==> config.mk <==
export PLATFORM = asap7
export DESIGN_NAME = i2s_adc_rx
export DESIGN_NICKNAME = d
export VERILOG_FILES = /design/src/rtl/i2s_adc_rx.sv
export SDC_FILE = /design/constraint.sdc
export NUM_CORES = 1
export LEC_CHECK = 0
export ABC_AREA = 1
export BUFFER_PORTS_ARGS = -buffer_cell BUFx2_ASAP7_75t_R
export CAP_MARGIN = 10
export CORE_ASPECT_RATIO = 1.4
export CORE_MARGIN = 2.5
export CORE_UTILIZATION = 54
export CORNER = BC
export DETAILED_ROUTE_END_ITERATION = 6
export PLACE_DENSITY = 0.76
export SLEW_MARGIN = 20
export SYNTH_ARGS = -nofsm -noshare
export SYNTH_HDL_FRONTEND = slang
export SYNTH_SLANG_ARGS = --single-unit
==> constraint.sdc <==
# times in ps, capacitances in fF
create_clock -name mclk -period 205 [get_ports mclk]
set_input_delay 30.75 -clock mclk [delete_from_list [all_inputs] [get_ports mclk]]
set_output_delay 30.75 -clock mclk [all_outputs]
set_load 3 [all_outputs]
==> src/rtl/i2s_adc_rx.sv <==
// rtl/i2s_adc_rx.sv - I2S ADC capture: oversampled bclk/adclrc/adcdat, MSB-first deserializer, stereo pair handshake
module i2s_adc_rx #(
    parameter int DATA_WIDTH  = 16,
    parameter int SYNC_STAGES = 2
) (
    input  logic                  mclk,
    input  logic                  rst,
    input  logic                  bclk,
    input  logic                  adclrc,
    input  logic                  adcdat,
    output logic [DATA_WIDTH-1:0] out_left,
    output logic [DATA_WIDTH-1:0] out_right,
    output logic                  out_valid,
    input  logic                  out_ready,
    output logic                  frame_err,
    output logic                  overrun
);

    localparam int CW = $clog2(DATA_WIDTH + 1);

    typedef enum logic [1:0] {IDLE, SHIFT, WAIT} state_t;

    logic [SYNC_STAGES-1:0] r_bclk_sync;
    logic [SYNC_STAGES-1:0] r_lrc_sync;
    logic [SYNC_STAGES-1:0] r_dat_sync;
    logic                   r_bclk_d;
    logic                   r_lrc_prev;
    state_t                 r_state;
    logic [CW-1:0]          r_cnt;
    logic [DATA_WIDTH-1:0]  r_shift;
    logic [DATA_WIDTH-1:0]  r_left_hold;
    logic                   r_left_ok;

    logic                   w_bclk_s;
    logic                   w_lrc_s;
    logic                   w_dat_s;
    logic                   w_rise;
    logic                   w_boundary;
    logic                   w_last;
    logic [DATA_WIDTH-1:0]  w_word;

    // All three inputs share the same synchronizer depth so they stay aligned.
    always_ff @(posedge mclk or posedge rst) begin
        if (rst) begin
            r_bclk_sync <= '0;
            r_lrc_sync  <= '0;
            r_dat_sync  <= '0;
            r_bclk_d    <= 1'b0;
        end else begin
            r_bclk_sync <= {r_bclk_sync[SYNC_STAGES-2:0], bclk};
            r_lrc_sync  <= {r_lrc_sync[SYNC_STAGES-2:0], adclrc};
            r_dat_sync  <= {r_dat_sync[SYNC_STAGES-2:0], adcdat};
            r_bclk_d    <= r_bclk_sync[SYNC_STAGES-1];
        end
    end

    assign w_bclk_s   = r_bclk_sync[SYNC_STAGES-1];
    assign w_lrc_s    = r_lrc_sync[SYNC_STAGES-1];
    assign w_dat_s    = r_dat_sync[SYNC_STAGES-1];
    assign w_rise     = w_bclk_s & ~r_bclk_d;
    assign w_boundary = w_rise & (w_lrc_s != r_lrc_prev);
    assign w_last     = (r_cnt == CW'(DATA_WIDTH - 1));
    assign w_word     = {r_shift[DATA_WIDTH-2:0], w_dat_s};

    always_ff @(posedge mclk or posedge rst) begin
        if (rst) begin
            r_lrc_prev  <= 1'b0;
            r_state     <= IDLE;
            r_cnt       <= '0;
            r_shift     <= '0;
            r_left_hold <= '0;
            r_left_ok   <= 1'b0;
            out_left    <= '0;
            out_right   <= '0;
            out_valid   <= 1'b0;
            frame_err   <= 1'b0;
            overrun     <= 1'b0;
        end else begin
            frame_err <= 1'b0;
            overrun   <= 1'b0;
            if (w_rise)
                r_lrc_prev <= w_lrc_s;
            if (out_valid && out_ready)
                out_valid <= 1'b0;

            case (r_state)
                IDLE: begin
                    if (w_boundary && !w_lrc_s) begin
                        r_state   <= SHIFT;
                        r_cnt     <= '0;
                        r_shift   <= '0;
                        r_left_ok <= 1'b0;
                    end
                end
                SHIFT: begin
                    if (w_boundary) begin
                        // Short slot: partial word dropped, pair invalidated.
                        frame_err <= 1'b1;
                        r_left_ok <= 1'b0;
                        r_cnt     <= '0;
                        r_shift   <= '0;
                    end else if (w_rise) begin
                        r_shift <= w_word;
                        if (w_last) begin
                            r_cnt   <= '0;
                            r_state <= WAIT;
                            if (!w_lrc_s) begin
                                r_left_hold <= w_word;
                                r_left_ok   <= 1'b1;
                            end else if (r_left_ok) begin
                                out_left  <= r_left_hold;
                                out_right <= w_word;
                                out_valid <= 1'b1;
                                r_left_ok <= 1'b0;
                                if (out_valid && !out_ready)
                                    overrun <= 1'b1;
                            end
                        end else begin
                            r_cnt <= r_cnt + 1'b1;
                        end
                    end
                end
                WAIT: begin
                    if (w_boundary) begin
                        r_state <= SHIFT;
                        r_cnt   <= '0;
                        r_shift <= '0;
                        if (!w_lrc_s)
                            r_left_ok <= 1'b0;
                    end
                end
                default: r_state <= IDLE;
            endcase
        end
    end

endmodule

==> results of run 1 <==
[timing repair]
action	CTS	global route
setup buffers	0	1
endpoints found under the setup margin	0	19
endpoints found under the hold margin	19	1
hold buffers	8	1
gates resized for setup	0	1
[stage by stage]
stage	instances	hold WS (ps)
4_1_cts	607	0.4745
2_1_floorplan	450	20.78
5_1_grt	609	1.820
3_3_place_gp	583	30.96
6_report	609	2.123
3_5_place_dp	583	31.35
[worst max-delay path: cells and delay by family, from the launching register on]
kind            cells  cell delay (ps)
flops               1               50
xor+xnor            1               33
simple gates        3               40
compound gates      2               28
buf+inv             1               21
[flip-flops by register name (all words and copies together) (netlist names), 2 cells and up]
signal,cells
r_bclk_sync,2
r_cnt,5
r_lrc_sync,2
r_left_hold,16
r_shift,15
r_state,2
out_left,16
r_dat_sync,2
out_right,16
[worst max path at each step]
stage | start | endpoint | slack (ps)
floorplan | r_cnt[0] | out_right[10] | 4
global placement | r_lrc_sync[1] | r_left_hold[1] | 11
detailed placement | r_lrc_sync[1] | r_left_hold[2] | 7
CTS | r_lrc_sync[1] | r_left_hold[4] | 3
global route | r_cnt[2] | out_left[2] | -0.02
finish | r_lrc_sync[1] | out_left[2] | 2
[power by group]
group	internal, mW	total (mW)	switching, mW
Combinational	0.0369	0.104	0.0673
Sequential	0.354	0.363	0.00890
Clock	0.222	0.425	0.204
Total	0.613	0.893	0.280
[cell usage after synthesis]
cell type,n,share of area (%)
DFFASRHQNx1,82,55
INVx1,78,6.0
BUFx3,2,0.31
BUFx12f,2,0.93
NAND3x1,3,0.85
INVx2,2,0.21
BUFx4f,2,0.41
BUFx2,3,0.39
AOI21x1,6,1.2
OR2x2,1,0.15
NOR2x2,2,0.51
TIEHIx1,1,0.077
AO21x1,4,0.62
NOR3x1,3,0.85
OAI21x1,71,15
AND2x2,1,0.15
NOR2x1,13,2.0
XNOR2x2,1,0.28
NAND2x1,76,12
OA21x2,1,0.18
NAND2x2,5,1.3
XOR2x2,3,0.85
AND3x1,1,0.15
INVx4,1,0.15
BUFx6f,5,1.3
[metal layers]
metal | vias up | share of wire [%]
M1 | 1315 | -
M2 | 1870 | 36
M3 | 126 | 52
M4 | 36 | 8.4
M5 | 0 | 2.5
M6 | 0 | 0
M7 | - | 0
[final cells by class]
cell class	instances	area, sq um	area share, %
Sequential cell	82	31.08	45.21
Multi-Input combinational cell	191	20.16	29.33
Tie cell	82	3.587	5.216
Tap cell	88	2.566	3.732
Clock inverter	2	0.1750	0.2545
Inverter	81	3.630	5.280
Clock buffer	14	1.764	2.566
Timing Repair Buffer	69	5.788	8.418
[logic make-up after synthesis]
family | share of synthesized area, %
simple gates | 17.68
buf+inv | 9.689
compound gates | 16.63
flops | 54.79
xor+xnor | 1.131
other cells | 0.07710
==> flow_summary.toml, run 1 <==
[global_route]
grt.busiest_layer = "M2"
grt_use_m2_pct = 10.69
grt_pass1_wl_um = 1495
grt.overflow.total = 0
use_m3_pct = 9.663
grt_pass1_vias = 3198
gr-usage-m4_pct = 1.809
grt_max_degree = 30
gr-usage-all-layers_pct = 4.872

[die]
die_x_um = 13.66
num_io_pins = 41
fp.dieH_um = 17.13
initial_core_util_pct = 55.62
row_count = 44
core_sq_um = 102.0
die_area_sq_um = 234.0

[critical_path]
worstPathArrival_ps = 237
reg2reg_slack_ps = 2
worstPathMaxFanout = 23
crit_required_ps = 238
crit_top_cell = "OAI21x1"
critPathKind = "register to register"
r2r_end = "out_left[2]"
r2r_cells = 7
end_kind = "register"
crit_chain = "XNOR2x2 -> OAI21x1 -> NOR2x2 -> NAND2x2 -> BUFx6f -> NAND2x1 -> OAI21x1"
slowest_stage = "DFFASRHQNx1"
r2r_start = "r_lrc_sync[1]"
start_kind = "register"
crit_path_max_incr_delay_ps = 50

[layout]
mostFrequentLayoutCells = "82 x DFFASRHQNx1, 82 x TIEHIx1, 77 x INVx1"
final_core_util_pct = 67.41
n_antenna_cell = 0
n_fill_cell = 550
finalNetCount = 522
fin_area_sq_um = 68.76
layout-drive-gt1-share_pct = 19.96
syn2layout_area_growth_pct = 21.20

[routing]
m4RoutedLength_um = 75
drtIter0Drc = 97
m3WireLength_um = 467
drt_pass1_iterations = 3
num_vias = 3347
ant_nets = 0
drt_wl_total_um = 892
wl_per_cell_um = 1.465
drc = 0
vias_per_cell = 5.496
m2Wirelength_um = 325

[clock_tree]
cts.sinks = 82
clk_pin_slew_ps = 21
cts_buffers = 9
clock-root-buffer = "BUFx4"
cts_tree = "done"
htreeDepth = 3
insertion_delay_ps = 49
cts_max_path_buffers = 2

[timing]
finalSetupTns_ps = 0
clock_skew_ps = 4.587
hold_viol_final = 0
tightest_slew_ps = 75.21
maxSlewHeadroom_pct = 76.50
fin_crit_sh_pct = 99.20
setup_viol_count_final = 0
slew_viol_final = 0
fin_crit_ps = 203.4
fin_ws_ps = 1.643
fmax_mhz = 4917

[status]
status = "completed"

[min_path]
min_from = "bclk"
hold_path_end = "r_bclk_sync[0]"
hold_path.class = "input port to register"
min_path_cells = 3

[placement]
dp_slack_ps = 6.966
gp_congestion = 0.5513
placed_area_sq_um = 66.02
portBuffers = 40
place_hpwl_um = 673.7

[flow_run]
cap_violations = 0

[synth]
netlist_instances = 369
ys_seq_area_share_pct = 54.79
synth_area_per_cell_sq_um = 0.1537
synth.distinct_cells = 25
synth_area_sq_um = 56.73
yosysWarnings = 1
ys_seq_elements = 82

[power]
peakVddDrop_mv = 4.071
power.total_mw = 0.8928
powerDensity_mw_per_mm2 = 12980
power_leakage_nw = 31.77
No activity file was read; power rests on OpenSTA's default activity.
==> run 2, diff against run 1 <==
- MAX_ROUTING_LAYER: default -> M5
==> run 2 against run 1 <==
  * Worst hold slack improved by 1.5 ps
  * Final area rose by 0.21%
  * Die area did not move
  * Final cell count did not move
  * Sequential cell count did not move
  * Power rose by 2.3%
  * Sequential share of layout area fell by 0.096 points
  * Clock skew fell by 1.2 ps
  * Non-clock buffer count did not move
  * Critical path depth did not move
  * Register-to-register slack improved by 6 ps
  * Combinational power barely moved
  * Critical path type unchanged
  * Critical endpoint unchanged
==> flow_summary.toml, run 2 (synthesized netlist as in run 1, its figures left out) <==
[die]
fp.dieH_um = 17.13
initial_core_util_pct = 55.62
die_area_sq_um = 234.0
row_count = 44
num_io_pins = 41
die_x_um = 13.66
core_sq_um = 102.0

[placement]
place_hpwl_um = 659.6
portBuffers = 40
gp_congestion = 0.6037
placed_area_sq_um = 66.02
dp.cells = 583
dp_slack_ps = 5.440

[layout]
n_antenna_cell = 0
layout-drive-gt1-share_pct = 19.96
final_core_util_pct = 67.55
syn2layout_area_growth_pct = 21.46
finalNetCount = 522
mostFrequentLayoutCells = "82 x DFFASRHQNx1, 82 x TIEHIx1, 77 x INVx1"
fin_area_sq_um = 68.91
reg_top3 = "out_left (16), out_right (16), r_left_hold (16)"
instances_no_fill = 609

[routing]
drt_wl_total_um = 875
ant_nets = 0
num_vias = 3334
drc = 0
wl_per_cell_um = 1.437
drt_pass1_iterations = 2
drtIter0Drc = 82
vias_per_cell = 5.475

[min_path]
min_path_cells = 3
hold_path_end = "r_bclk_sync[0]"
min_from = "bclk"
hold_path.class = "input port to register"

[global_route]
grt_pass1_wl_um = 1475
grt_max_degree = 30
grt.overflow.total = 0
grt_pass1_vias = 3151
gr-usage-all-layers_pct = 6.246

[critical_path]
r2r_start = "r_lrc_sync[1]"
r2r_cells = 7
path_buf_inv = 1
worstPathArrival_ps = 232
critPathKind = "register to register"
crit_family = "flip-flops"
start_kind = "register"
worstPathMaxFanout = 23
crit_path_max_incr_delay_ps = 49
end_kind = "register"
r2r_end = "out_left[2]"
crit_required_ps = 239
crit_top_cell = "OAI21x1"
reg2reg_slack_ps = 7
slowest_stage = "DFFASRHQNx1"
crit_chain = "XNOR2x2 -> OAI21x1 -> NOR2x2 -> NAND2x2 -> BUFx6f -> NAND2x1 -> OAI21x1"

[clock_tree]
cts.sinks = 82
cts_max_path_buffers = 2
clock-root-buffer = "BUFx4"
cts_buffers = 9
insertion_delay_ps = 48
clk_pin_slew_ps = 19
cts_tree = "done"
htreeDepth = 3

[timing]
setup_viol_count_final = 0
clock_skew_ps = 3.365
finalSetupTns_ps = 0
fmax_mhz = 5056
fin_ws_ps = 7.200
fin_crit_sh_pct = 96.49
rsz0062_at_grt = "false"
maxSlewHeadroom_pct = 75.50
worst_hold_slack_ps = 3.654
slew_viol_final = 0
tightest_slew_ps = 78.40
fin_crit_ps = 197.8
hold_viol_final = 0

[power]
peakVddDrop_mv = 4.543
power.total_mw = 0.9133
powerDensity_mw_per_mm2 = 13250
power_leakage_nw = 31.91

[flow_run]
cap_violations = 0

[status]
status = "completed"
==> run 2: layer usage <==
| metal | wire length, um | share of wire [%] | GRT usage (%) |
|---|---|---|---|
| M4 | 84 | 9.6 | 2.067 |
| M7 | 0 | 0 | - |
| M6 | 0 | 0 | - |
| M2 | 312 | 36 | 10.22 |
| M3 | 458 | 52 | 9.651 |
| M5 | 21 | 2.4 | 1.471 |
==> run 2: layout make-up <==
type,instances,area [sq um]
Clock inverter,2,0.1750
Fill cell,556,33.10
Timing Repair Buffer,69,5.788
Clock buffer,14,1.910
Inverter,81,3.630
Tie cell,82,3.587
Sequential cell,82,31.08
Multi-Input combinational cell,191,20.16
Tap cell,88,2.566
==> run 2: worst max path at each step <==
stage,from,to,slack [ps],depth (start not counted)
6_report,r_lrc_sync[1],out_left[2],7,7
5_1_grt,r_lrc_sync[1],r_left_hold[5],0.4,7
4_1_cts,r_lrc_sync[1],r_left_hold[4],3,7
3_5_place_dp,r_lrc_sync[1],r_left_hold[3],5,7
3_3_place_gp,r_lrc_sync[1],r_left_hold[1],11,7
2_1_floorplan,r_cnt[0],out_right[10],4,8
==> run 2: tightest hold or removal path, stage by stage <==
cell	delay, ps
BUFx2	10
BUFx2	12
BUFx2	12
==> run 2: report_power, final <==
part           internal, mW  total [mW]  switching [mW]  leakage [nW]
clock network         0.241       0.446           0.204          1.73
logic                0.0369       0.104          0.0672          21.9
registers             0.354       0.363         0.00893          8.30
total                 0.633       0.913           0.280          31.9
==> run 2: what timing repair did <==
item / 4_1_cts / 5_1_grt
resized for setup: 0 / 1
setup buffers: 0 / 1
hold buffers: 8 / 1
setup endpoints to repair: 0 / 19
endpoints found under the hold margin: 19 / 1
==> run 3, diff against run 2 <==
- CORE_UTILIZATION: 54 -> 40
- PLACE_DENSITY: 0.76 -> 0.6
- clock period: 205 -> 160 ps (I/O delays scaled with it)
==> run 3 against run 2 <==
  * The flow now finishes with violations (negative setup slack)
  * Worst setup slack worse by 34 ps
  * Sequential power grew 28%
  * Count of clock-buffer cells in the layout shrank 2
  * Power increased by 27%
  * Combinational power up 54%
  * Die area up 23%
  * Clock power grew 19%
  * Critical path type unchanged
==> flow_summary.toml, run 3 (synthesized netlist as in run 1, its figures left out) <==
[placement]
dp_slack_ps = -24.80
gp_congestion = 0.5749
place_hpwl_um = 743.8
portBuffers = 40

[routing]
drtIter0Drc = 37
drt_wl_total_um = 978
drc = 0
wl_per_cell_um = 1.447
num_vias = 3475
vias_per_cell = 5.141
ant_nets = 0
drt_pass1_iterations = 2

[timing]
clock_skew_ps = 2.982
fin_crit_sh_pct = 116.6
hold_viol_final = 0
fmax_mhz = 5362
finalSetupTns_ps = -1534
tightest_slew_ps = 87.07
setup_viol_count_final = 72
slew_viol_final = 0
maxSlewHeadroom_pct = 72.79
fin_ws_ps = -26.48
fin_crit_ps = 186.5
rsz0062_at_grt = "true"

[global_route]
grt_pass1_vias = 3468
grt_max_degree = 24
grt.overflow.total = 0
gr-usage-all-layers_pct = 5.639
grt_pass1_wl_um = 1641

[critical_path]
worstPathArrival_ps = 221
crit_top_cell = "OAI21x1"
crit_path_max_incr_delay_ps = 46
worstPathMaxFanout = 13
crit_chain = "XNOR2x2 -> OAI21x1 -> NOR2x1 -> NAND2x2 -> BUFx6f -> NAND2x1 -> OAI21x1"
path_buf_inv = 1
start_kind = "register"
slowest_stage = "DFFASRHQNx1"
end_kind = "register"
crit_family = "simple AND/OR/NAND/NOR gates"
crit_required_ps = 194
critPathKind = "register to register"

[layout]
multi_input_area_sq_um = 20.75
syn2layout_area_growth_pct = 33.49
mostFrequentLayoutCells = "82 x DFFASRHQNx1, 82 x TIEHIx1, 76 x INVx1"
final_core_util_pct = 55.05
reg_top3 = "out_left (16), out_right (16), r_left_hold (16)"
finalNetCount = 577
n_antenna_cell = 0
n_fill_cell = 752
layout-drive-gt1-share_pct = 29.27
seq_area_sq_um = 31.08

[status]
violations = "negative setup slack"
status = "finished with violations"

[die]
die_area_sq_um = 287.6
core_sq_um = 137.6
num_io_pins = 41
row_count = 51
fp.dieH_um = 19.09
die_x_um = 15.07
initial_core_util_pct = 41.24

[power]
powerDensity_mw_per_mm2 = 15270
peakVddDrop_mv = 6.677
power_leakage_nw = 42.17
power.total_mw = 1.157

[min_path]
hold_path.class = "input port to async pin"

[flow_run]
cap_violations = 0

[clock_tree]
cts_tree = "done"
cts.sinks = 82
cts_buffers = 9
insertion_delay_ps = 47
cts_max_path_buffers = 2
clock-root-buffer = "BUFx4"
htreeDepth = 3
clk_pin_slew_ps = 19
## run 3: cell types whose count changed in the layout (fill, tap and decap cells not counted), moves of 2 or more
cell,change
BUFx2,+3
BUFx12f,+2
NAND2x1,-10
BUFx6f,+13
BUFx3,+37
NAND2x2,+10
BUFx8,-3
## run 3: power by group
part	switching [mW]	leakage, nW	internal [mW]
Clock	0.262	1.53	0.270
Combinational	0.0930	32.3	0.0665
Sequential	0.0109	8.30	0.454
Total	0.366	42.2	0.791
## run 3: per-stage QoR
step	cell area [sq um]	std cells	hold slack, ps
floorplan	60.49	450	14.03
global placement	69.81	633	25.11
detailed placement	69.81	633	25.17
CTS	74.12	668	2.905
global route	75.73	676	2.976
finish	75.73	676	1.908
## run 3: final timing paths
| path | end | cells after the start | slack [ps] | from |
|---|---|---|---|---|
| max reg2reg | r_left_hold[4] | 7 | -26 | r_lrc_prev |
| max in group asynchronous | r_cnt[2] | 4 | 98 | rst |
| min | r_left_hold[1] | 3 | 2 | rst |
| min reg2reg | r_dat_sync[1] | 1 | 32 | r_dat_sync[0] |
| max | r_left_hold[4] | 7 | -26 | r_lrc_prev |
| min in group mclk | out_valid | 4 | 6 | out_ready |
## run 3: area by class of cell
cell class,instances,share of cell area (%)
flip-flops and latches,82,41.05
multi-input cells,191,27.40
repair buffers,124,15.40
inverters,81,4.813
tie cells,82,4.736
well taps,102,3.928
clock buffers,12,2.137
clock inverters,2,0.5391
## run 3: worst reg2reg max path, delay by kind of cell, from the launching register on
kind / cells / stage delay, ps
buffers and inverters: 1 / 21
AND/OR/NAND/NOR: 3 / 51
flip-flops: 1 / 46
XOR/XNOR: 1 / 30
AO/OA/AOI/OAI: 2 / 25
## run 3: routing by layer
layer	global-route usage, %	up-vias	wire (um)	share of wire (%)
M1	-	1423	-	-
M2	9.225	1931	379	39
M3	9.086	84	526	54
M4	1.443	37	46	4.7
M5	1.225	0	26	2.7
M6	-	0	0	0
M7	-	-	0	0
## run 3: what timing repair did
action | in CTS | in global routing
gates resized for setup | 11 | 21
endpoints found under the setup margin | 73 | 73
hold endpoints to repair | 24 | 0
gates cloned | 0 | 1
pin swaps | 3 | 10
hold buffers | 12 | 0
setup buffers | 9 | 8
